[config.mk]
export PLATFORM = ihp-sg13g2
export DESIGN_NAME = alu_seq
export DESIGN_NICKNAME = d
export VERILOG_FILES = /design/src/rtl/alu_seq_pkg.sv /design/src/rtl/alu_seq_timer.sv /design/src/rtl/alu_seq.sv
export SDC_FILE = /design/constraint.sdc
export NUM_CORES = 1
export LEC_CHECK = 0
export BUFFER_PORTS_ARGS = -buffer_cell sg13g2_buf_4
export CORE_MARGIN = 24
export CORE_UTILIZATION = 30
export CTS_CLUSTER_DIAMETER = 120
export CTS_CLUSTER_SIZE = 7
export DETAILED_ROUTE_END_ITERATION = 12
export GPL_TIMING_DRIVEN = 0
export PLACE_DENSITY_LB_ADDON = 0.05
export SLEW_MARGIN = 20
export SYNTH_ARGS = -nofsm -noshare
export SYNTH_HDL_FRONTEND = slang
export SYNTH_HIERARCHICAL = 1
export SYNTH_SLANG_ARGS = --single-unit
[constraint.sdc]
create_clock -name clk -period 2 [get_ports clk]
set_clock_uncertainty 0.15 [all_clocks]
set_input_delay 0.1 -clock clk [delete_from_list [all_inputs] [get_ports clk]]
set_output_delay 0.1 -clock clk [all_outputs]
set_load 0.1 [all_outputs]
[src/rtl/alu_seq_pkg.sv]
// alu_seq_pkg: shared ALU opcode, sequencer state and error-bit definitions
package alu_seq_pkg;
   typedef enum logic [1:0] {
      ALU_ADD  = 2'd0,
      ALU_MUL  = 2'd1,
      ALU_DIV  = 2'd2,
      ALU_NAND = 2'd3
   } alu_op_t;
   typedef enum logic [1:0] {
      IDLE,
      START,
      WAIT,
      DONE
   } alu_seq_state_t;
   localparam int ERR_TIMEOUT = 0;
   localparam int ERR_DIVZERO = 1;
endpackage

[src/rtl/alu_seq_timer.sv]
// alu_seq_timer: 8-bit saturating watchdog counter that flags expiry at TIMEOUT-1
module alu_seq_timer #(
   parameter int TIMEOUT = 48
) (
   input  logic clk,
   input  logic r,
   input  logic clr,
   input  logic en,
   output logic expired
);
   localparam logic [7:0] LIMIT = 8'(TIMEOUT - 1);
   logic [7:0] cnt;
   // count enabled cycles, holding at the top value instead of wrapping
   always_ff @(posedge clk)
      if (!r || clr) cnt <= '0;
      else if (en && cnt != 8'hff) cnt <= cnt + 8'd1;
   assign expired = cnt == LIMIT;
endmodule

[src/rtl/alu_seq.sv]
// alu_seq: request/response sequencer driving the alu block with a timeout watchdog; ALU_SEQ_DIVZERO_EN short-circuits divide-by-zero
module alu_seq
   import alu_seq_pkg::*;
#(
   parameter int TIMEOUT = 48
) (
   input  logic        clk,
   input  logic        r,
   input  logic        req_valid,
   output logic        req_ready,
   input  logic [1:0]  req_op,
   input  logic [31:0] req_x,
   input  logic [31:0] req_y,
   output logic        rsp_valid,
   input  logic        rsp_ready,
   output logic [31:0] rsp_data,
   output logic [1:0]  rsp_err,
   output logic [31:0] alu_x,
   output logic [31:0] alu_y,
   output logic [1:0]  alu_s,
   output logic        alu_r,
   input  logic [31:0] alu_out,
   input  logic        alu_finished
);
   alu_seq_state_t state, state_n;
   logic accept, divzero, expired;
   assign accept = req_valid && state == IDLE;
`ifdef ALU_SEQ_DIVZERO_EN
   assign divzero = req_op == ALU_DIV && req_y == '0;
`else
   assign divzero = 1'b0;
`endif
   assign req_ready = state == IDLE;
   assign rsp_valid = state == DONE;
   assign alu_r     = state == IDLE || state == START;
   alu_seq_timer #(.TIMEOUT(TIMEOUT)) u_timer (
      .clk     (clk),
      .r       (r),
      .clr     (state == START),
      .en      (state == WAIT && !alu_finished),
      .expired (expired)
   );
   // state register
   always_ff @(posedge clk)
      if (!r) state <= IDLE;
      else state <= state_n;
   // next-state decode; a finished ALU takes priority over an expiring timer
   always_comb begin
      state_n = state;
      unique case (state)
         IDLE:  if (accept) state_n = divzero ? DONE : START;
         START: state_n = WAIT;
         WAIT:  if (alu_finished || expired) state_n = DONE;
         DONE:  if (rsp_ready) state_n = IDLE;
      endcase
   end
   // operand latch on accept, result/error capture when leaving WAIT
   always_ff @(posedge clk)
      if (!r) begin
         alu_x    <= '0;
         alu_y    <= '0;
         alu_s    <= '0;
         rsp_data <= '0;
         rsp_err  <= '0;
      end else if (accept) begin
         alu_x                <= req_x;
         alu_y                <= req_y;
         alu_s                <= req_op;
         rsp_data             <= divzero ? '0 : rsp_data;
         rsp_err[ERR_TIMEOUT] <= 1'b0;
         rsp_err[ERR_DIVZERO] <= divzero;
      end else if (state == WAIT && alu_finished) begin
         rsp_data <= alu_out;
      end else if (state == WAIT && expired) begin
         rsp_data             <= '0;
         rsp_err[ERR_TIMEOUT] <= 1'b1;
      end
endmodule

[ihp-sg13g2_excerpts/config.mk]
# Some lines of ihp-sg13g2/config.mk
# The design's config.mk overrides what is set with ?=.
export DONT_USE_CELLS += \
sg13g2_lgcp_1 \
sg13g2_sighold \
sg13g2_slgcp_1 \
sg13g2_dfrbp_2
export MIN_ROUTING_LAYER    ?= Metal2
export MAX_ROUTING_LAYER    ?= Metal5
[ihp-sg13g2_excerpts/tech.lef]
# Some lines of ihp-sg13g2/lef/sg13g2_tech.lef
LAYER Metal2
  TYPE ROUTING ;
  DIRECTION VERTICAL ;
  PITCH 0.48 ;
  WIDTH 0.20 ;
END Metal2
LAYER Metal3
  TYPE ROUTING ;
  DIRECTION HORIZONTAL ;
  PITCH 0.42 ;
  WIDTH 0.20 ;
END Metal3
LAYER Metal4
  TYPE ROUTING ;
  DIRECTION VERTICAL ;
  PITCH 0.48 ;
  WIDTH 0.20 ;
END Metal4
LAYER Metal5
  TYPE ROUTING ;
  DIRECTION HORIZONTAL ;
  PITCH 0.42 ;
  WIDTH 0.20 ;
END Metal5
# Some lines of ihp-sg13g2/lef/sg13g2_stdcell.lef
SITE CoreSite
  CLASS CORE ;
  SIZE 0.48 BY 3.78 ;
END CoreSite
[ihp-sg13g2_excerpts/setRC.tcl]
# Some lines of ihp-sg13g2/setRC.tcl
# kohm/um and pF/um, for estimates until the routed wires are extracted.
set_layer_rc -layer Metal2 -resistance 2.53519E-03 -capacitance 1.69121E-04
set_layer_rc -layer Metal3 -resistance 1.54329E-03 -capacitance 1.82832E-04
set_layer_rc -layer Metal4 -resistance 6.31424E-04 -capacitance 1.66454E-04
set_layer_rc -layer Metal5 -resistance 6.84051E-04 -capacitance 8.57431E-05
set_wire_rc -signal -resistance 2.07259E-03 -capacitance 1.73072E-04
set_wire_rc -clock -resistance 2.48603E-03 -capacitance 1.44812E-04
[ihp-sg13g2_excerpts/cells.lib]
/* Parts of the Liberty data used for synthesis and timing (excerpt, values as in the source). It
   holds, for a selection of cell families, the type with the most total area after synthesis of run
   1. It also covers part of the worst setup path after synthesis of run 1. Delay tables are given
   for some arcs of that path, cut to the rows and columns near its slews and loads. Everything else
   is left out. */
/* ihp-sg13g2/lib/sg13g2_stdcell_typ_1p20V_25C.lib */
library (sg13g2_stdcell_typ_1p20V_25C) {
  delay_model : table_lookup;
  capacitive_load_unit (1,pf);
  leakage_power_unit : "1pW";
  time_unit : "1ns";
  voltage_unit : "1V";
  input_threshold_pct_fall : 50;
  input_threshold_pct_rise : 50;
  nom_temperature : 25;
  nom_voltage : 1.2;
  output_threshold_pct_fall : 50;
  output_threshold_pct_rise : 50;
  slew_lower_threshold_pct_fall : 20;
  slew_lower_threshold_pct_rise : 20;
  slew_upper_threshold_pct_fall : 80;
  slew_upper_threshold_pct_rise : 80;
  operating_conditions (sg13g2_stdcell_typ_1p20V_25C) {
    process : 1;
    temperature : 25;
    voltage : 1.2;
  }
  lu_table_template (TIMING_DELAY_7x7ds1) {
    variable_1 : input_net_transition;
    variable_2 : total_output_net_capacitance;
  }
  cell (sg13g2_and4_1) {
    area : 14.5152;
    pin (X) {
      direction : "output";
      function : "(A*B*C*D)";
      timing () {
        related_pin : "D";
        timing_sense : positive_unate;
        timing_type : combinational;
        cell_rise (TIMING_DELAY_7x7ds1) {
          index_1 ("0.0186, 0.0966");
          index_2 ("0.001, 0.0234");
          values ( \
            "0.139669, 0.222515", \
            "0.167619, 0.250848" \
          );
        }
      }
    }
    pin (A) {
      direction : "input";
      capacitance : 0.00236977;
    }
    pin (B) {
      direction : "input";
      capacitance : 0.00249579;
    }
    pin (C) {
      direction : "input";
      capacitance : 0.00249119;
    }
    pin (D) {
      direction : "input";
      capacitance : 0.00249915;
    }
  }
  cell (sg13g2_buf_1) {
    area : 7.2576;
    pin (X) {
      direction : "output";
      function : "A";
      timing () {
        related_pin : "A";
        timing_sense : positive_unate;
        timing_type : combinational;
        cell_rise (TIMING_DELAY_7x7ds1) {
          index_1 ("0.0186, 0.0966");
          index_2 ("0.0234, 0.039");
          values ( \
            "0.115315, 0.158891", \
            "0.149228, 0.192875" \
          );
        }
      }
    }
    pin (A) {
      direction : "input";
      capacitance : 0.00226339;
    }
  }
  cell (sg13g2_dfrbpq_1) {
    area : 48.9888;
    cell_leakage_power : 510.516;
    pin (Q) {
      direction : "output";
      function : "IQ";
      timing () {
        related_pin : "CLK";
        timing_sense : non_unate;
        timing_type : rising_edge;
        cell_rise (TIMING_DELAY_7x7ds1) {
          index_1 ("0.0186, 0.0966");
          index_2 ("0.001, 0.0234, 0.039");
          values ( \
            "0.156312, 0.221556, 0.264872", \
            "0.193883, 0.259702, 0.303134" \
          );
        }
      }
    }
    pin (CLK) {
      direction : "input";
      capacitance : 0.00276968;
    }
    pin (D) {
      direction : "input";
      capacitance : 0.00141962;
    }
    pin (RESET_B) {
      direction : "input";
      capacitance : 0.00508666;
    }
    ff (IQ,IQN) {
      clear : "RESET_B'";
      clocked_on : "CLK";
      next_state : "D";
    }
  }
  cell (sg13g2_nand4_1) {
    area : 10.8864;
    cell_leakage_power : 91.5718;
    pin (Y) {
      direction : "output";
      function : "!(A*B*C*D)";
    }
    pin (A) {
      direction : "input";
      capacitance : 0.00287103;
    }
    pin (B) {
      direction : "input";
      capacitance : 0.00301034;
    }
    pin (C) {
      direction : "input";
      capacitance : 0.00302907;
    }
    pin (D) {
      direction : "input";
      capacitance : 0.00299934;
    }
  }
  cell (sg13g2_nor2b_1) {
    area : 9.072;
    pin (Y) {
      direction : "output";
      function : "!(A+!B_N)";
      timing () {
        related_pin : "B_N";
        timing_sense : positive_unate;
        timing_type : combinational;
        cell_rise (TIMING_DELAY_7x7ds1) {
          index_1 ("0.0966, 0.174");
          index_2 ("0.001, 0.0234, 0.039");
          values ( \
            "0.105429, 0.236985, 0.327056", \
            "0.126989, 0.258726, 0.348764" \
          );
        }
      }
    }
    pin (A) {
      direction : "input";
      capacitance : 0.00292348;
    }
    pin (B_N) {
      direction : "input";
      capacitance : 0.00226593;
    }
  }
  cell (sg13g2_nor3_1) {
    area : 9.072;
    pin (Y) {
      direction : "output";
      function : "!(A+B+C)";
      timing () {
        related_pin : "B";
        timing_sense : negative_unate;
        timing_type : combinational;
        cell_fall (TIMING_DELAY_7x7ds1) {
          index_1 ("0.0186, 0.0966");
          index_2 ("0.001, 0.0234");
          values ( \
            "0.0273602, 0.0768107", \
            "0.0555303, 0.123415" \
          );
        }
      }
    }
    pin (A) {
      direction : "input";
      capacitance : 0.00301098;
    }
    pin (B) {
      direction : "input";
      capacitance : 0.00302226;
    }
    pin (C) {
      direction : "input";
      capacitance : 0.00289876;
    }
  }
  cell (sg13g2_o21ai_1) {
    area : 9.072;
    cell_leakage_power : 126.64;
    pin (Y) {
      direction : "output";
      function : "!((A1+A2)*B1)";
    }
    pin (A1) {
      direction : "input";
      capacitance : 0.00337155;
    }
    pin (A2) {
      direction : "input";
      capacitance : 0.0033406;
    }
    pin (B1) {
      direction : "input";
      capacitance : 0.00320963;
    }
  }
}
* Cells and area after synthesis of run 1, for the excerpt's cell types *
instances and area
  cell                           number  area of all instances (µm²)
  dfrbpq_1                       109     5339.8
  o21ai_1                        103     934.4
  nand4_1                        68      740.3
  buf_1                          31      225.0
  and4_1                         5       72.6
  nor2b_1                        5       45.4
  nor3_1                         4       36.3
  types not in the excerpt (18)  192     1605.7
  total                          517     8999.4

* Worst setup path after synthesis of run 1, arc by arc *
No wires, ideal clock.

launch
  path kind = register to register
  clock arrival at the launching flip-flop = 0.0000 ns

arc by arc
  cell      arc       transitions   input transition (ns)  load (pF)  arc delay (ns)
  dfrbpq_1  CLK -> Q  rise -> rise  0.0000                 0.0229     0.2110
  nor2b_1   B_N -> Y  rise -> rise  0.1012                 0.0027     0.1165
  buf_2     A -> X    rise -> rise  0.0522                 0.0219     0.1044
  buf_1     A -> X    rise -> rise  0.0566                 0.0303     0.1512
  nor2b_1   B_N -> Y  rise -> rise  0.1317                 0.0178     0.2139
  and3_1    C -> X    rise -> rise  0.1630                 0.0087     0.1764
  buf_8     A -> X    rise -> rise  0.0554                 0.0210     0.0816
  and4_1    D -> X    rise -> rise  0.0257                 0.0030     0.1497
  nor3_1    B -> Y    rise -> fall  0.0393                 0.0014     0.0359

at the end point
  data arrival time = 1.2406 ns
  data required time = 1.7290 ns
  slack = 0.4885 ns

==> results of run 1 <==
[cells by family after synthesis]
family	share of synthesized area (%)
AOI/OAI and AO/OA	11.7
buffers and inverters	7.98
DFF	59.3
other	0.242
and+or+nand+nor	20.7
[registers in the layout (all words and copies together) (netlist names)]
signal,count
rsp_err,1
rsp_data,32
alu_y,32
alu_s,2
state,2
alu_x,32
u_timer/cnt,8
[worst reg2reg max path: cells and delay by family, from the launching register on]
family        cells  stage delay (ps)
buf+inv           5              960
simple gates      3              350
flops             1              230
[power by group]
| group | internal [mW] | switching [mW] | total (mW) |
|---|---|---|---|
| logic | 0.454 | 0.799 | 1.25 |
| registers | 3.12 | 0.0515 | 3.17 |
| clock network | 1.20 | 0.621 | 1.82 |
[per-stage QoR]
| step | setup slack [ps] | cells | cell area [um^2] | hold slack (ps) |
|---|---|---|---|---|
| after floorplan | 488 | 624 | 9780 | 22.0 |
| after global placement | 230 | 827 | 12700 | 103 |
| after detailed placement | 229 | 872 | 13000 | 108 |
| after CTS | 146 | 1003 | 15600 | 0.202 |
| after global routing | 2.22 | 1003 | 15600 | 37.8 |
| final | 150 | 1003 | 15600 | 19.9 |
[worst paths after layout]
kind / startpoint / to
setup / recovery: r / alu_y[1]
hold / removal: req_valid / alu_y[4]
setup reg to reg: state[1] / rsp_err[0]
hold reg to reg: alu_x[31] / alu_x[31]
[layout make-up]
| class | count | area share (%) |
|---|---|---|
| tie cells | 110 | 5.11 |
| clock inverters | 3 | 0.104 |
| flip-flops and latches | 109 | 34.2 |
| inverters | 36 | 1.25 |
| plain buffers | 52 | 3.34 |
| repair buffers | 359 | 32.5 |
| multi-input cells | 317 | 18.7 |
| clock buffers | 17 | 4.80 |
[synthesized netlist by cell type, drive strengths merged]
library cell,count
tielo,1
tiehi,2
nor2b,5
nor2,3
o21ai,103
nand3,36
a21o,1
inv,36
nand2,69
and3,2
buf,52
nor4,1
nor3,4
and4,6
nand4,68
or2,1
a21oi,12
dfrbpq,109
nand2b,3
and2,3
[per-layer routing]
| metal | track usage [%] | part of all wire [%] | vias to the layer above |
|---|---|---|---|
| Metal5 | 0 | 0.018 | - |
| Metal4 | 0.0635 | 1.6 | 2 |
| Metal3 | 12.1 | 45 | 86 |
| Metal2 | 18.9 | 53 | 2344 |
| Metal1 | - | - | 2763 |
==> out/results.tsv, run 1 <==
stage	metric	value	unit
critical_path	crit-path most repeated cell	buf_1	
finish	Area Growth Syn to Fin	73.6	%
detailed_routing	Post-Route WL	27400	um
sta	setup_tns	0	ps
job	maxcap violations	0	
floorplanning	FP Rows	45	
global_route	first-pass GRT wire length	41000	um
finish	Fill cells	1648	
synth	Cell variety after synth	25	
floorplanning	die area	0.0489	mm^2
synth	yosys warns	4	
synth	Synth top area share	59.3	%
critical_path	Critical Path AT	1870	ps
critical_path	Crit. path cell count	9	
place	IO Port Bufs	203	
clock_network	Root Driver	buf_8	
detailed_routing	Metal4 wire length	430	um
global_route	Total GRT Usage	7.58	%
global_route	antenna violations before repair	0	
floorplanning	Initial Util	30.6	%
finish	commonest non-fill, non-tap cells in the layout	buf_4, dlygate4sd3_1, dfrbpq_1, tiehi, o21ai_1	
outcome	failing checks	max-fanout violations	
floorplanning	width of the die	221	um
clock_network	CTS tree	built	
sta	post-layout min period	1850	ps
detailed_routing	DRT Pass-1 Iters	4	
clock_network	CTS Hold Bufs	111	
power	Total Power	6.25	mW
clock_network	Worst-path clk slew	30	ps
clock_network	H-tree levels	4	
sta	Worst-Margin Slew	240	ps
power	Max VDD drop	7.11	mV
clock_network	CTS sink cnt	109	
critical_path	Slowest Stage Delay on Critical Path	430	ps
critical_path	Crit Path Max Fanout	8	
synth	Cell Area, Synth	0.00900	mm^2
critical_path	Buf+Inv Stages, Crit Path	7	
sta	Peak Freq	541	MHz
sta	Final Hold Vio Count	0	
floorplanning	core box area	0.0294	mm^2
synth	synthesized area per cell	17.4	um^2
critical_path	Crit. End Element	register	
critical_path	Req. time, crit path	2020	ps
clock_network	CTS Buffer Depth	2	
critical_path	R2R setup slack	190	ps
sta	RSZ-0062 raised after global routing	no	
global_route	vias in the first global route	5577	
detailed_routing	Metal3 wire length	12400	um
clock_network	CTS-repair resized insts	0	
power	pwr/cell area	400	mW/mm^2
worst_hold_path	Hold Path Cell Cnt	4	
synth	top post-synthesis cells by area	dfrbpq_1, o21ai_1, nand4_1, nand2_1, nand3_1	
worst_hold_path	HP Class	in2reg	
synth	Synth area leader	dfrbpq_1	
sta	Slew HR	90.4	%
place	HPWL Detailed	21800	um
power	Leakage	994	nW
critical_path	critical path class	in2reg	
global_route	global route overflow	0	
synth	FF+latch count, synth	109	
floorplanning	n_taps	0	
detailed_routing	routed len/inst	27.3	um
sta	fin. max-slew vios	0	
sta	Final period util	92.5	%
synth	cell count after synthesis	517	
detailed_routing	initial drt markers	264	
critical_path	Worst R2R Path Depth	8	
finish	register area	0.00534	mm^2
detailed_routing	via total after detailed routing	5195	
critical_path	sequence of cells on the critical path	dlygate4sd3_1 > buf_4 > buf_2 > buf_1 > buf_1 > buf_1 > nand4_1 > dlygate4sd3_1 > o21ai_1	
floorplanning	Die H	221	um
finish	fraction of layout cells with a size suffix above 1	24.2	%
finish	ANT cells	0	
detailed_routing	Antenna Violating Nets Remaining	0	
detailed_routing	wire length on Metal2	14600	um
finish	commonest non-fill, non-tap cell in the layout	buf_4	
detailed_routing	Residual DRC	0	
critical_path	Slowest-stage cell, CP	dlygate4sd3_1	
outcome	status	complete, but fails checks	
detailed_routing	Via density	5.18	
finish	final net count	1105	
global_route	largest net degree at the start of global routing	17	
floorplanning	# IOs	206	
clock_network	setup repair bufs after CTS	0	
critical_path	startpoint types	input pin	
sta	max-fanout violation count	1	
place	Final GP Congestion	0.580	
synth	Seq/Total Area, Yosys	59.3	%
clock_network	clock latency on the worst-skew pair	300	ps
finish	multi-input logic area	0.00292	mm^2
clock_network	TritonCTS buffer count	17	
critical_path	cell family with most CP delay	buffers and inverters	
finish	Layout Utilization	53.2	%
sta	Finish-stage setup viols	0	
(Power assumes the default switching activity.)
==> run 2, diff against run 1 <==
--- a/config.mk
+++ b/config.mk
@@ -7,7 +7,7 @@
 export LEC_CHECK = 0
 export BUFFER_PORTS_ARGS = -buffer_cell sg13g2_buf_4
 export CORE_MARGIN = 24
-export CORE_UTILIZATION = 30
+export CORE_UTILIZATION = 45
 export CTS_CLUSTER_DIAMETER = 120
 export CTS_CLUSTER_SIZE = 7
 export DETAILED_ROUTE_END_ITERATION = 12
==> run 2 against run 1 <==
  * Count of clock-buffer cells in the layout did not move
  * Utilization rose by 28 points
  * Sequential cell count did not move
  * Clock power barely moved
  * Worst hold slack improved by 130 ps
  * Sequential power barely moved
  * The flow still finishes with violations (max-fanout violations)
==> out/results.tsv, run 2 (same netlist as run 1, synthesis figures left out) <==
stage	metric	value	unit	change
sta	fin. max-slew vios	0		unchanged
power	pwr/cell area	399	mW/mm^2	was 400 mW/mm^2
finish	final net count	1106		was 1,105
finish	commonest non-fill, non-tap cell in the layout	buf_4		unchanged
detailed_routing	Antenna Violating Nets Remaining	0		unchanged
sta	max-fanout violation count	1		unchanged
place	Final GP Congestion	0.583		was 0.580
sta	Final period util	90.8	%	was 92.5%
place	IO Port Bufs	203		unchanged
detailed_routing	Metal4 wire length	1390	um	was 430 um
critical_path	Crit Reg-Reg Startpoint	state[0]		was state[1]
detailed_routing	Post-Route WL	27500	um	was 27,400 um
critical_path	Req. time, crit path	2010	ps	was 2020 ps
detailed_routing	wire length on Metal2	14900	um	was 14,600 um
worst_hold_path	HP Class	reg2reg		was in2reg
global_route	largest net degree at the start of global routing	17		unchanged
detailed_routing	via total after detailed routing	5501		was 5,195
outcome	failing checks	max-fanout violations		unchanged
critical_path	Crit. End Element	register		unchanged
clock_network	TritonCTS buffer count	17		unchanged
global_route	vias in the first global route	5602		was 5,577
finish	Fill cells	696		was 1,648
critical_path	critical path class	in2reg		unchanged
detailed_routing	routed len/inst	27.4	um	was 27.3 um
floorplanning	width of the die	189	um	was 221 um
detailed_routing	DRT Pass-1 Iters	5		was 4
sta	Peak Freq	551	MHz	was 541 MHz
critical_path	startpoint types	input pin		unchanged
detailed_routing	DR top layer	Metal4		was Metal5
global_route	Total GRT Usage	10.3	%	was 7.58%
finish	Area Growth Syn to Fin	73.9	%	was 73.6%
clock_network	CTS Buffer Depth	2		unchanged
place	HPWL Detailed	20100	um	was 21,800 um
finish	fraction of layout cells with a size suffix above 1	24.3	%	was 24.2%
floorplanning	n_taps	0		unchanged
clock_network	setup repair bufs after CTS	0		unchanged
worst_hold_path	HP Start	alu_x[26]		was req_valid
global_route	first-pass GRT wire length	41700	um	was 41,000 um
floorplanning	FP Rows	36		was 45
sta	setup_tns	0	ps	unchanged
floorplanning	core box area	0.0192	mm^2	was 0.0294 mm^2
finish	commonest non-fill, non-tap cells in the layout	buf_4, dlygate4sd3_1, dfrbpq_1, tiehi, o21ai_1		unchanged
finish	Top Registers	alu_x: 32 flops, alu_y: 32 flops, rsp_data: 32 flops		unchanged
clock_network	clock latency on the worst-skew pair	290	ps	was 300 ps
global_route	global route overflow	0		unchanged
floorplanning	# IOs	206		unchanged
power	Total Power	6.24	mW	was 6.25 mW
detailed_routing	Residual DRC	0		unchanged
clock_network	H-tree levels	4		unchanged
power	Max VDD drop	8.45	mV	was 7.11 mV
sta	RSZ-0062 raised after global routing	no		unchanged
sta	Slew HR	89.9	%	was 90.4%
sta	Worst-Margin Slew	253	ps	was 240 ps
critical_path	Critical Path Source	r		unchanged
detailed_routing	Via density	5.48		was 5.18
clock_network	Worst-path clk slew	30	ps	about the same
clock_network	CTS tree	built		unchanged
finish	ANT cells	0		unchanged
critical_path	Critical Path AT	1820	ps	was 1870 ps
sta	post-layout min period	1820	ps	was 1850 ps
floorplanning	Initial Util	46.9	%	was 30.6%
outcome	status	complete, but fails checks		unchanged
critical_path	Crit Path Max Fanout	8		unchanged
clock_network	Root Driver	buf_8		unchanged
floorplanning	die area	0.0359	mm^2	was 0.0489 mm^2
clock_network	CTS sink cnt	109		unchanged
sta	Finish-stage setup viols	0		unchanged
detailed_routing	initial drt markers	366		was 264
job	maxcap violations	0		unchanged
floorplanning	Die H	189	um	was 221 um
power	Leakage	389	nW	was 994 nW
sta	Final Hold Vio Count	0		unchanged
detailed_routing	Metal3 wire length	11200	um	was 12,400 um
global_route	antenna violations before repair	0		unchanged
[run 2: worst paths after layout]
| check | slack, ps | end | cells past startpoint |
|---|---|---|---|
| worst min-delay path | 150 | alu_x[26] | 2 |
| worst max-delay path | 180 | alu_y[23] | 9 |
| worst max register to register | 210 | rsp_err[0] | 8 |
| worst min register to register | 150 | alu_x[26] | 2 |
[run 2: cell type report]
cell class / instances / area, um^2 / area share, %
timing repair buffer: 360 / 5100 / 32.6
sequential: 109 / 5340 / 34.1
buffer: 52 / 523 / 3.34
multi-input combinational: 317 / 2920 / 18.7
clock buffer: 17 / 749 / 4.79
clock inverter: 3 / 16.3 / 0.104
inverter: 36 / 196 / 1.25
tie: 110 / 798 / 5.10
[run 2: where the power goes]
part / internal, mW / total (mW) / switching [mW]
logic: 0.455 / 1.26 / 0.800
clock network: 1.20 / 1.81 / 0.608
registers: 3.12 / 3.18 / 0.0537
total: 4.78 / 6.24 / 1.46
[run 2: stage by stage]
step	util, %	area [um^2]	hold WS, ps	cells	setup slack [ps]
floorplan	-	9780	22.0	624	488
global placement	66.3	12700	101	827	297
detailed placement	68.0	13000	105	872	178
CTS	81.5	15600	139	1004	160
global route	81.5	15600	157	1004	74.4
finish	81.5	15600	146	1004	185
[run 2: what timing repair did]
item | CTS | global route
hold buffers | 112 | 0
resized for setup | 0 | 1
endpoints found under the setup margin | 0 | 1
hold endpoints to repair | 109 | 0
[run 2: worst max-delay path: stages]
cell and delay, ps:
dlygate4sd3_1 350, buf_4 100, buf_2 80, buf_1 190, buf_1 150, buf_1 190, nand4_1 180, dlygate4sd3_1 430
o21ai_1 50
[run 2: per-layer routing]
layer   up-vias  global-route usage [%]
Metal4        0                   0.456
Metal3      205                    14.8
Metal2     2532                    27.5
Metal1     2764                       -
Metal5        -                       0
